**config.mk**
```make
export PLATFORM = ihp-sg13g2
export DESIGN_NAME = ser_tx
export DESIGN_NICKNAME = d
export VERILOG_FILES = /design/src/rtl/ser_tx.sv
export SDC_FILE = /design/constraint.sdc
export NUM_CORES = 1
export LEC_CHECK = 0
export BUFFER_PORTS_ARGS = -buffer_cell sg13g2_buf_2
export CAP_MARGIN = 20
export CORE_AREA = 30 30 93 96
export CTS_BUF_LIST = sg13g2_buf_16
export DETAILED_ROUTE_END_ITERATION = 10
export DIE_AREA = 0 0 123 126
export HOLD_SLACK_MARGIN = 0.02
export PLACE_DENSITY = 0.68
export SETUP_SLACK_MARGIN = 0.1
export SLEW_MARGIN = 20
export SYNTH_ARGS = -nofsm -noshare
export SYNTH_HDL_FRONTEND = slang
export SYNTH_SLANG_ARGS = --single-unit
export TNS_END_PERCENT = 30
```
**constraint.sdc**
```tcl
create_clock -name clk -period 1.1 [get_ports clk]
set_input_delay 0.11 -clock clk [delete_from_list [all_inputs] [get_ports clk]]
set_output_delay 0.11 -clock clk [all_outputs]
set_load 0.05 [all_outputs]
```
**src/rtl/ser_tx.sv**
```systemverilog
// Serial frame transmitter: start bit (0), DATA_W data bits LSB first, stop bit (1),
// each bit held for CLKS_PER_BIT cycles. Words are accepted over a valid/ready handshake.
module ser_tx #(
  parameter int unsigned DATA_W       = 8,
  parameter int unsigned CLKS_PER_BIT = 4
) (
  input  logic              clk,
  input  logic              rst,
  input  logic [DATA_W-1:0] data_in,
  input  logic              valid_in,
  output logic              ready_out,
  output logic              tx,
  output logic              busy
);

  localparam int unsigned CNT_W = (CLKS_PER_BIT > 1) ? $clog2(CLKS_PER_BIT) : 1;
  localparam int unsigned IDX_W = (DATA_W > 1) ? $clog2(DATA_W) : 1;
  localparam logic [CNT_W-1:0] CNT_LAST = CNT_W'(CLKS_PER_BIT - 1);
  localparam logic [IDX_W-1:0] IDX_LAST = IDX_W'(DATA_W - 1);

  typedef enum logic [1:0] {IDLE, START, DATA, STOP} state_t;

  state_t            state;
  logic [CNT_W-1:0]  cyc_cnt;
  logic [IDX_W-1:0]  bit_idx;
  logic [DATA_W-1:0] shift_reg;
  logic [DATA_W-1:0] shift_nxt;
  logic              bit_end;

  assign bit_end   = (cyc_cnt == CNT_LAST);
  assign shift_nxt = shift_reg >> 1;

  // tx is only ever loaded on a bit boundary, so it cannot change mid bit period.
  always_ff @(posedge clk) begin
    if (rst) begin
      state     <= IDLE;
      cyc_cnt   <= '0;
      bit_idx   <= '0;
      shift_reg <= '0;
      tx        <= 1'b1;
      busy      <= 1'b0;
      ready_out <= 1'b1;
    end else begin
      if (state != IDLE) begin
        cyc_cnt <= bit_end ? '0 : cyc_cnt + CNT_W'(1);
      end
      case (state)
        IDLE: begin
          if (valid_in && ready_out) begin
            state     <= START;
            shift_reg <= data_in;
            cyc_cnt   <= '0;
            tx        <= 1'b0;
            busy      <= 1'b1;
            ready_out <= 1'b0;
          end
        end
        START: begin
          if (bit_end) begin
            state   <= DATA;
            bit_idx <= '0;
            tx      <= shift_reg[0];
          end
        end
        DATA: begin
          if (bit_end) begin
            shift_reg <= shift_nxt;
            if (bit_idx == IDX_LAST) begin
              state   <= STOP;
              bit_idx <= '0;
              tx      <= 1'b1;
            end else begin
              bit_idx <= bit_idx + IDX_W'(1);
              tx      <= shift_nxt[0];
            end
          end
        end
        STOP: begin
          if (bit_end) begin
            state     <= IDLE;
            busy      <= 1'b0;
            ready_out <= 1'b1;
          end
        end
        default: begin
          state     <= IDLE;
          tx        <= 1'b1;
          busy      <= 1'b0;
          ready_out <= 1'b1;
        end
      endcase
    end
  end

endmodule

```
==> results of run 1 <==
per-layer routing:
| layer | vias to the layer above | wire length (um) | global-route usage | part of all wire |
|---|---|---|---|---|
| Metal4 | 0 | 53 | 0 | 0.016 |
| Metal2 | 379 | 1870 | 0.0804 | 0.57 |
| Metal3 | 10 | 1370 | 0.0448 | 0.42 |
| Metal5 | - | 0 | 0 | 0 |
| Metal1 | 491 | - | - | - |
how the worst min path moves through the flow:
| stage | to | slack, ns | startpoint | depth (start not counted) |
|---|---|---|---|---|
| global placement | shift_reg[0] | 0.25 | rst | 2 |
| detailed placement | shift_reg[0] | 0.25 | rst | 2 |
| floorplan | shift_reg[7] | 0.24 | data_in[7] | 2 |
| CTS | shift_reg[0] | 0.10 | rst | 2 |
| finish | shift_reg[0] | 0.11 | rst | 2 |
| global route | shift_reg[0] | 0.11 | rst | 2 |
cell type report:
cell class	instances	share of cell area
flip-flops and latches	18	0.373
multi-input cells	84	0.352
repair buffers	30	0.104
clock buffers	5	0.0953
tie cells	18	0.0549
inverters	6	0.0137
clock inverters	3	0.00686
worst reg2reg max path: cells and delay by family (launching register included):
family / cells / stage delay, ns
DFF: 1 / 0.20
and+or+nand+nor: 3 / 0.35
AOI/OAI and AO/OA: 1 / 0.20
buffers and inverters: 1 / 0.10
logic make-up (layout without fill, tap and decap cells):
group	Yosys count	in the layout	synth area share
compound gates	23	23	0.125
xor+xnor	1	1	0.00791
buf+inv	14	44	0.0642
flops	18	18	0.480
mux	7	7	0.0692
other cells	1	18	0.00395
simple gates	53	53	0.249
report_power, final:
part / switching (W) / total [W] / internal, W
registers: 0.0000191 / 0.000960 / 0.000941
clock network: 0.000230 / 0.000898 / 0.000669
logic: 0.0000878 / 0.000146 / 0.0000584
cell usage after synthesis:
| cell type | count | area share |
|---|---|---|
| a21o_1 | 2 | 0.014 |
| a21oi_1 | 8 | 0.040 |
| a21oi_2 | 1 | 0.0079 |
| a221oi_1 | 1 | 0.0079 |
| a22oi_1 | 2 | 0.012 |
| and2_1 | 2 | 0.0099 |
| and3_1 | 1 | 0.0069 |
| buf_1 | 4 | 0.016 |
| buf_2 | 2 | 0.0099 |
| buf_4 | 1 | 0.0079 |
| buf_8 | 1 | 0.013 |
| dfrbpq_1 | 18 | 0.48 |
| inv_1 | 6 | 0.018 |
| mux2_1 | 7 | 0.069 |
| nand2_1 | 3 | 0.012 |
| nand2b_1 | 6 | 0.030 |
| nand3_1 | 3 | 0.015 |
| nand3b_1 | 2 | 0.014 |
| nand4_1 | 1 | 0.0059 |
| nor2_1 | 19 | 0.075 |
| nor2b_1 | 1 | 0.0049 |
| nor3_1 | 12 | 0.059 |
| nor4_1 | 2 | 0.012 |
| o21ai_1 | 9 | 0.044 |
| or2_1 | 1 | 0.0049 |
| tiehi | 1 | 0.0040 |
| xor2_1 | 1 | 0.0079 |
through the flow:
| step | total power, W | worst slack [ns] |
|---|---|---|
| after global routing | 0.00205 | 0.0911 |
| after CTS | 0.00201 | 0.112 |
| final | 0.00200 | 0.126 |
| after detailed placement | 0.00111 | 0.0907 |
| after floorplan | 0.00106 | 0.127 |
| after global placement | 0.00110 | 0.111 |
layout by cell type, fill, tap and decap left out, types with 7 or more instances in the layout:
cell type and count:
a21oi_1 8, buf_1 13, buf_2 17, dfrbpq_1 15, inv_1 9, mux2_1 7
nor2_1 19, nor3_1 11, o21ai_1 9, tiehi 18
timing repair:
item	in CTS	in global routing
cloned	0	0
pin swaps	0	3
setup buffers	0	2
resized for setup	1	7
hold buffers	0	0
endpoints found under the setup margin	1	11
==> results.json, run 1 <==
{
  "outcome": "finished, final reports clean",
  "grt-ovfl-total": 0,
  "worstMarginPinSlew_ns": 0.212,
  "dr.pass1.iters": 4,
  "fin_crit_ns": 0.974,
  "cp_cell_sequence": "nand3b_1 > a21o_2 > buf_1 > nor2_1 > nor3_1",
  "dieHeight_um": 126,
  "syn_area_um2": 1840,
  "gr-usage-all-layers": 0.0302,
  "cts.sinks": 18,
  "htreeDepth": 2,
  "drive_above_1_share": 0.171,
  "port_buffers": 13,
  "drv_slew": 0,
  "cp-endpoint": "shift_reg[4]",
  "setup_viol": 0,
  "crit_cells": 5,
  "worstPathRequired_ns": 1.11,
  "via_per_inst": 5.37,
  "grt_pass1_vias": 889,
  "multi_input_area_um2": 838,
  "synth_cell_types": 27,
  "cp-end-kind": "register",
  "r2r_end": "shift_reg[4]",
  "clk_latency_ns": 0.13,
  "power.density_nw_per_um2": 842,
  "placementRows": 17,
  "dp_hpwl_um": 2530,
  "largest_register_ffs": 8,
  "yosys_warnings": 1,
  "min_path_type": "in -> reg",
  "syn_to_final_growth_pct": 29.6,
  "core_area_um2": 4010,
  "cpLargestDelayFamily": "simple AND/OR/NAND/NOR gates",
  "fanout_violations": 0,
  "maxCapViolCount": 0,
  "critPathKind": "reg -> reg",
  "hold_slack_ns": 0.114,
  "critical_path_arrival_ns": 0.98,
  "postLayoutCoreUtil": 0.594,
  "grt_pass1_wl_um": 5160,
  "gp_congestion": 0.494,
  "drt_iter0_markers": 34,
  "fmax_mhz": 1030,
  "cts.reportedPaths.clkPinSlew_ns": 0.02,
  "antenna_found_initial": 0,
  "fillers": 225,
  "fin_crit_sh": 0.886,
  "fin_nets": 174,
  "avgSynthCellArea_um2": 15.7,
  "p_leak_nw": 114,
  "ys_ff_latch": 18,
  "cts_made_buffers": 5,
  "clockBufferDepth": 2,
  "reg2reg_setup_slack_ns": 0.13,
  "fin_cells": 164,
  "path_buf_inv": 1,
  "ant_nets": 0,
  "relSlewSlack": 0.916,
  "fin_skew_ns": 0.00162,
  "final_cell_area_um2": 2380,
  "cts_tree": "done",
  "grt_max_degree": 9,
  "diodes": 0,
  "tap-cell-count": 0,
  "initial_core_util": 0.458,
  "vias": 880,
  "dieArea_um2": 15500,
  "cts_root_buf": "buf_16",
  "startpoint": "state[1]",
  "critPathMaxFanout": 6,
  "netlist_instances": 117,
  "drc": 0,
  "crit-reg2reg-launch": "state[1]",
  "fin_tns_setup_ns": 0,
  "place_area_um2": 2100,
  "wl_per_cell_um": 20.1,
  "slowest_stage": "nand3b_1",
  "vdd_drop_max_uv": 7210,
  "yosysSeqAreaShare": 0.480,
  "rsz0062_at_grt": "yes",
  "chipWidth_um": 123,
  "wl_um": 3300,
  "worstRegToRegCells": 5,
  "dp_cells": 154,
  "hold_viol_final": 0,
  "worst_setup_path_start_kind": "register",
  "slowest_delay_ns": 0.21,
  "boundaryPins": 14,
  "regArea_um2": 887
}
(Power assumes the default switching activity.)
==> inputs of run 2 (changes only) <==
- REMOVE_ABC_BUFFERS: unset -> 1
==> results.json, run 2 (synthesis gave the netlist of run 1 again) <==
{
  "drive_above_1_share": 0.139,
  "worstMarginPinSlew_ns": 0.202,
  "fin_tns_setup_ns": 0,
  "drv_slew": 0,
  "relSlewSlack": 0.920,
  "critical_path_arrival_ns": 0.93,
  "chipWidth_um": 123,
  "startpoint": "cyc_cnt[1]",
  "fin_crit_ns": 0.919,
  "clockBufferDepth": 2,
  "hold_viol_final": 0,
  "fillers": 219,
  "vdd_drop_max_uv": 4810,
  "grt_max_degree": 9,
  "port_buffers": 13,
  "rsz0062_at_grt": "no",
  "fmax_mhz": 1090,
  "setup_viol": 0,
  "p_leak_nw": 115,
  "p_total_w": 0.00200,
  "syn_to_final_growth_pct": 30.5,
  "worstRegToRegCells": 5,
  "dp_hpwl_um": 2530,
  "gp_congestion": 0.490,
  "htreeDepth": 2,
  "vias": 895,
  "drc": 0,
  "cts.sinks": 18,
  "cts.reportedPaths.clkPinSlew_ns": 0.02,
  "fin_nets": 177,
  "dieHeight_um": 126,
  "ant_nets": 0,
  "grt-ovfl-total": 0,
  "reg2reg_setup_slack_ns": 0.18,
  "cp_cell_sequence": "nand3_1 > a21o_1 > buf_2 > nor2_1 > nor3_1",
  "gr-usage-all-layers": 0.0307,
  "fin_skew_ns": 0.00185,
  "cts_made_buffers": 5,
  "clk_latency_ns": 0.13,
  "critPathMaxFanout": 8,
  "fin_cells": 166,
  "drt_iter0_markers": 38,
  "diodes": 0,
  "grt_pass1_vias": 882,
  "final_cell_mix": "nor2_1, tiehi, dfrbpq_1, buf_1, buf_2",
  "critPathKind": "reg -> reg",
  "initial_core_util": 0.458,
  "worstPathRequired_ns": 1.11,
  "r2r_end": "shift_reg[5]",
  "slowest_stage": "dfrbpq_1",
  "slowest_delay_ns": 0.23,
  "fanout_violations": 0,
  "power.density_nw_per_um2": 836,
  "wl_um": 3270,
  "cts_tree": "done",
  "min_path_type": "in -> reg",
  "hold_buffers": 0,
  "maxCapViolCount": 0,
  "core_area_um2": 4010,
  "dr.pass1.iters": 4,
  "crit-reg2reg-launch": "cyc_cnt[1]",
  "largest_register_ffs": 8,
  "cp-endpoint": "shift_reg[5]",
  "antenna_found_initial": 0,
  "dp_cells": 154,
  "boundaryPins": 14,
  "wl_per_cell_um": 19.7,
  "fin_crit_sh": 0.836,
  "layout_commonest_cell": "nor2_1",
  "via_per_inst": 5.39,
  "tap-cell-count": 0,
  "regArea_um2": 884,
  "outcome": "finished, final reports clean",
  "dieArea_um2": 15500,
  "cp-end-kind": "register",
  "multi_input_area_um2": 829,
  "grt_pass1_wl_um": 5140,
  "placementRows": 17,
  "cts_root_buf": "buf_16",
  "worst_setup_path_start_kind": "register"
}
[run 2: cell count changes in the layout (fill, tap and decap cells not counted)]
| cell | before | now |
|---|---|---|
| buf_2 | 17 | 15 |
| nor3_2 | 1 | 0 |
| dfrbpq_2 | 3 | 1 |
| buf_8 | 0 | 1 |
| inv_1 | 9 | 8 |
| a21o_1 | 1 | 2 |
| a21o_2 | 1 | 0 |
| nor3_1 | 11 | 12 |
| buf_1 | 13 | 17 |
| dfrbpq_1 | 15 | 17 |
[run 2: through the flow]
stage	setup WS (ns)	hold WS [ns]	instance area, um^2	util
3_5_place_dp	0.107	0.291	2100	0.524
6_report	0.181	0.152	2400	0.598
2_1_floorplan	0.0177	0.163	1870	-
4_1_cts	0.106	0.144	2340	0.584
3_3_place_gp	0.152	0.287	2100	0.524
5_1_grt	0.101	0.162	2400	0.598
[run 2: routing by layer]
metal,vias up,routed length [um],global-route usage
Metal5,-,0,0
Metal3,18,1350,0.0459
Metal1,496,-,-
Metal2,381,1860,0.0813
Metal4,0,63,0
[run 2: power breakdown]
part / switching [W] / internal [W]
Clock: 0.000223 / 0.000666
Combinational: 0.0000895 / 0.0000675
Sequential: 0.0000201 / 0.000939
[run 2: critical path: cells and delay by family (launching register included)]
kind / cells / cell delay [ns]
AOI/OAI and AO/OA: 1 / 0.16
buffers and inverters: 1 / 0.12
DFF: 1 / 0.23
and+or+nand+nor: 3 / 0.29
[run 2: how the worst min path moves through the flow]
stage / cells past startpoint / slack, ns / startpoint / to
2_1_floorplan: 1 / 0.16 / rst / bit_idx[1]
4_1_cts: 2 / 0.14 / rst / shift_reg[7]
3_5_place_dp: 2 / 0.29 / rst / shift_reg[7]
3_3_place_gp: 2 / 0.29 / rst / state[1]
6_report: 2 / 0.15 / rst / shift_reg[7]
5_1_grt: 2 / 0.16 / rst / shift_reg[7]
[run 2: what timing repair did]
action,CTS,global route
gates resized for setup,0,4
setup buffers,0,5
endpoints found under the setup margin,0,11
[run 2: area by class of cell]
class / instances / share of cell area
multi-input cells: 84 / 0.346
clock buffers: 5 / 0.0946
inverters: 6 / 0.0136
flip-flops and latches: 18 / 0.369
repair buffers: 33 / 0.118
tie cells: 18 / 0.0545
clock inverters: 2 / 0.00454
==> inputs of run 3 (changes only) <==
- PLACE_DENSITY: 0.68 -> 0.71
- clock period: 1.1 -> 0.8 ns (I/O delays scaled with it)
==> results.json, run 3 (synthesis gave the netlist of run 1 again) <==
{
  "worstPathRequired_ns": 0.81,
  "drv_slew": 0,
  "cts_tree": "done",
  "clockBufferDepth": 2,
  "vias": 921,
  "setup_viol": 14,
  "min_path_type": "in -> reg",
  "power.density_nw_per_um2": 1100,
  "finalWorstSetupSlack_ns": -0.119,
  "dp_hpwl_um": 2590,
  "postLayoutCoreUtil": 0.636,
  "clk_latency_ns": 0.13,
  "drive_above_1_share": 0.218,
  "relSlewSlack": 0.932,
  "final_cell_mix": "buf_1, tiehi, buf_2",
  "cp-end-kind": "register",
  "drc": 0,
  "boundaryPins": 14,
  "diodes": 0,
  "hold_viol_final": 0,
  "crit-reg2reg-launch": "state[1]",
  "worstRegToRegCells": 5,
  "fin_skew_ns": 0.00131,
  "grt_max_degree": 9,
  "grt_pass1_vias": 969,
  "layout_commonest_cell": "buf_1",
  "hold_buffers": 0,
  "fin_nets": 185,
  "fin_crit_ns": 0.919,
  "via_per_inst": 5.29,
  "largest_register_ffs": 8,
  "dieArea_um2": 15500,
  "hp-start": "rst",
  "gp_congestion": 0.490,
  "critPathMaxFanout": 5,
  "htreeDepth": 2,
  "violations": "negative setup slack",
  "outcome": "complete, but fails checks",
  "fmax_mhz": 1090,
  "chipWidth_um": 123,
  "fin_crit_sh": 1.15,
  "core_area_um2": 4010,
  "grt-ovfl-total": 0,
  "fanout_violations": 0,
  "cts.reportedPaths.clkPinSlew_ns": 0.02,
  "rsz0062_at_grt": "yes",
  "maxCapViolCount": 0,
  "vdd_drop_max_uv": 8680,
  "wl_per_cell_um": 20.3,
  "critPathKind": "reg -> reg",
  "drt_iter0_markers": 42,
  "ant_nets": 0,
  "syn_to_final_growth_pct": 38.8,
  "placementRows": 17,
  "cts_made_buffers": 5,
  "worstMarginPinSlew_ns": 0.169,
  "startpoint": "state[1]",
  "grt_pass1_wl_um": 5750,
  "port_buffers": 13,
  "dr.pass1.iters": 4,
  "p_leak_nw": 106,
  "antenna_found_initial": 0,
  "tap-cell-count": 0,
  "initial_core_util": 0.458,
  "post-place-ws_ns": -0.120,
  "cts.sinks": 18,
  "gr-usage-all-layers": 0.0331,
  "critical_path_arrival_ns": 0.93,
  "worst_setup_path_start_kind": "register",
  "wl_um": 3540,
  "cts_root_buf": "buf_16",
  "holdPathStages": 2,
  "dieHeight_um": 126
}
-- run 3: changes by cell type in the layout (fill, tap and decap cells not counted), sizes merged --
| cell | change |
|---|---|
| buf | +8 |
-- run 3: path summary, 6_finish.rpt --
check | slack, ns | to
setup / recovery | -0.12 | tx
hold / removal | 0.08 | cyc_cnt[1]
setup reg to reg | -0.12 | tx
hold reg to reg | 0.31 | shift_reg[4]
-- run 3: layout make-up --
type / instances / area, um^2
tie cells: 18 / 131
clock inverters: 2 / 10.9
inverters: 6 / 32.7
fillers: 218 / 1460
multi-input cells: 84 / 878
clock buffers: 5 / 227
flip-flops and latches: 18 / 885
repair buffers: 41 / 385
-- run 3: report_power, final --
part,total [W],internal [W],switching (W)
sequential,0.00132,0.00129,0.0000275
combinational,0.000247,0.000113,0.000134
clock,0.00123,0.000916,0.000311
-- run 3: critical path: stages (launching register included) --
cell,delay [ns]
dfrbpq_2,0.19
nand3b_1,0.15
buf_1,0.10
a21o_1,0.13
a221oi_1,0.15
o21ai_1,0.07
-- run 3: per-layer routing --
metal | GRT usage | routed length [um] | vias up
Metal4 | 0 | 77 | 0
Metal5 | 0 | 0 | -
Metal2 | 0.0920 | 2050 | 397
Metal3 | 0.0464 | 1410 | 14
Metal1 | - | - | 510
-- run 3: stage by stage --
step	hold WS (ns)	instances	setup TNS, ns	cell area, um^2	total power, W
2_1_floorplan	0.133	126	-2.38	1870	0.00144
4_1_cts	0.0735	174	-1.06	2530	0.00280
6_report	0.0805	174	-1.22	2550	0.00279
5_1_grt	0.0767	174	-2.39	2550	0.00288
3_5_place_dp	0.218	165	-1.36	2200	0.00154
3_3_place_gp	0.222	165	-0.670	2200	0.00153
-- run 3: timing repair --
action                     CTS  global route
setup buffers                2             0
hold endpoints to repair     0             0
pin swaps                    5             0
setup endpoints to repair   18            18
gates resized for setup     11             4
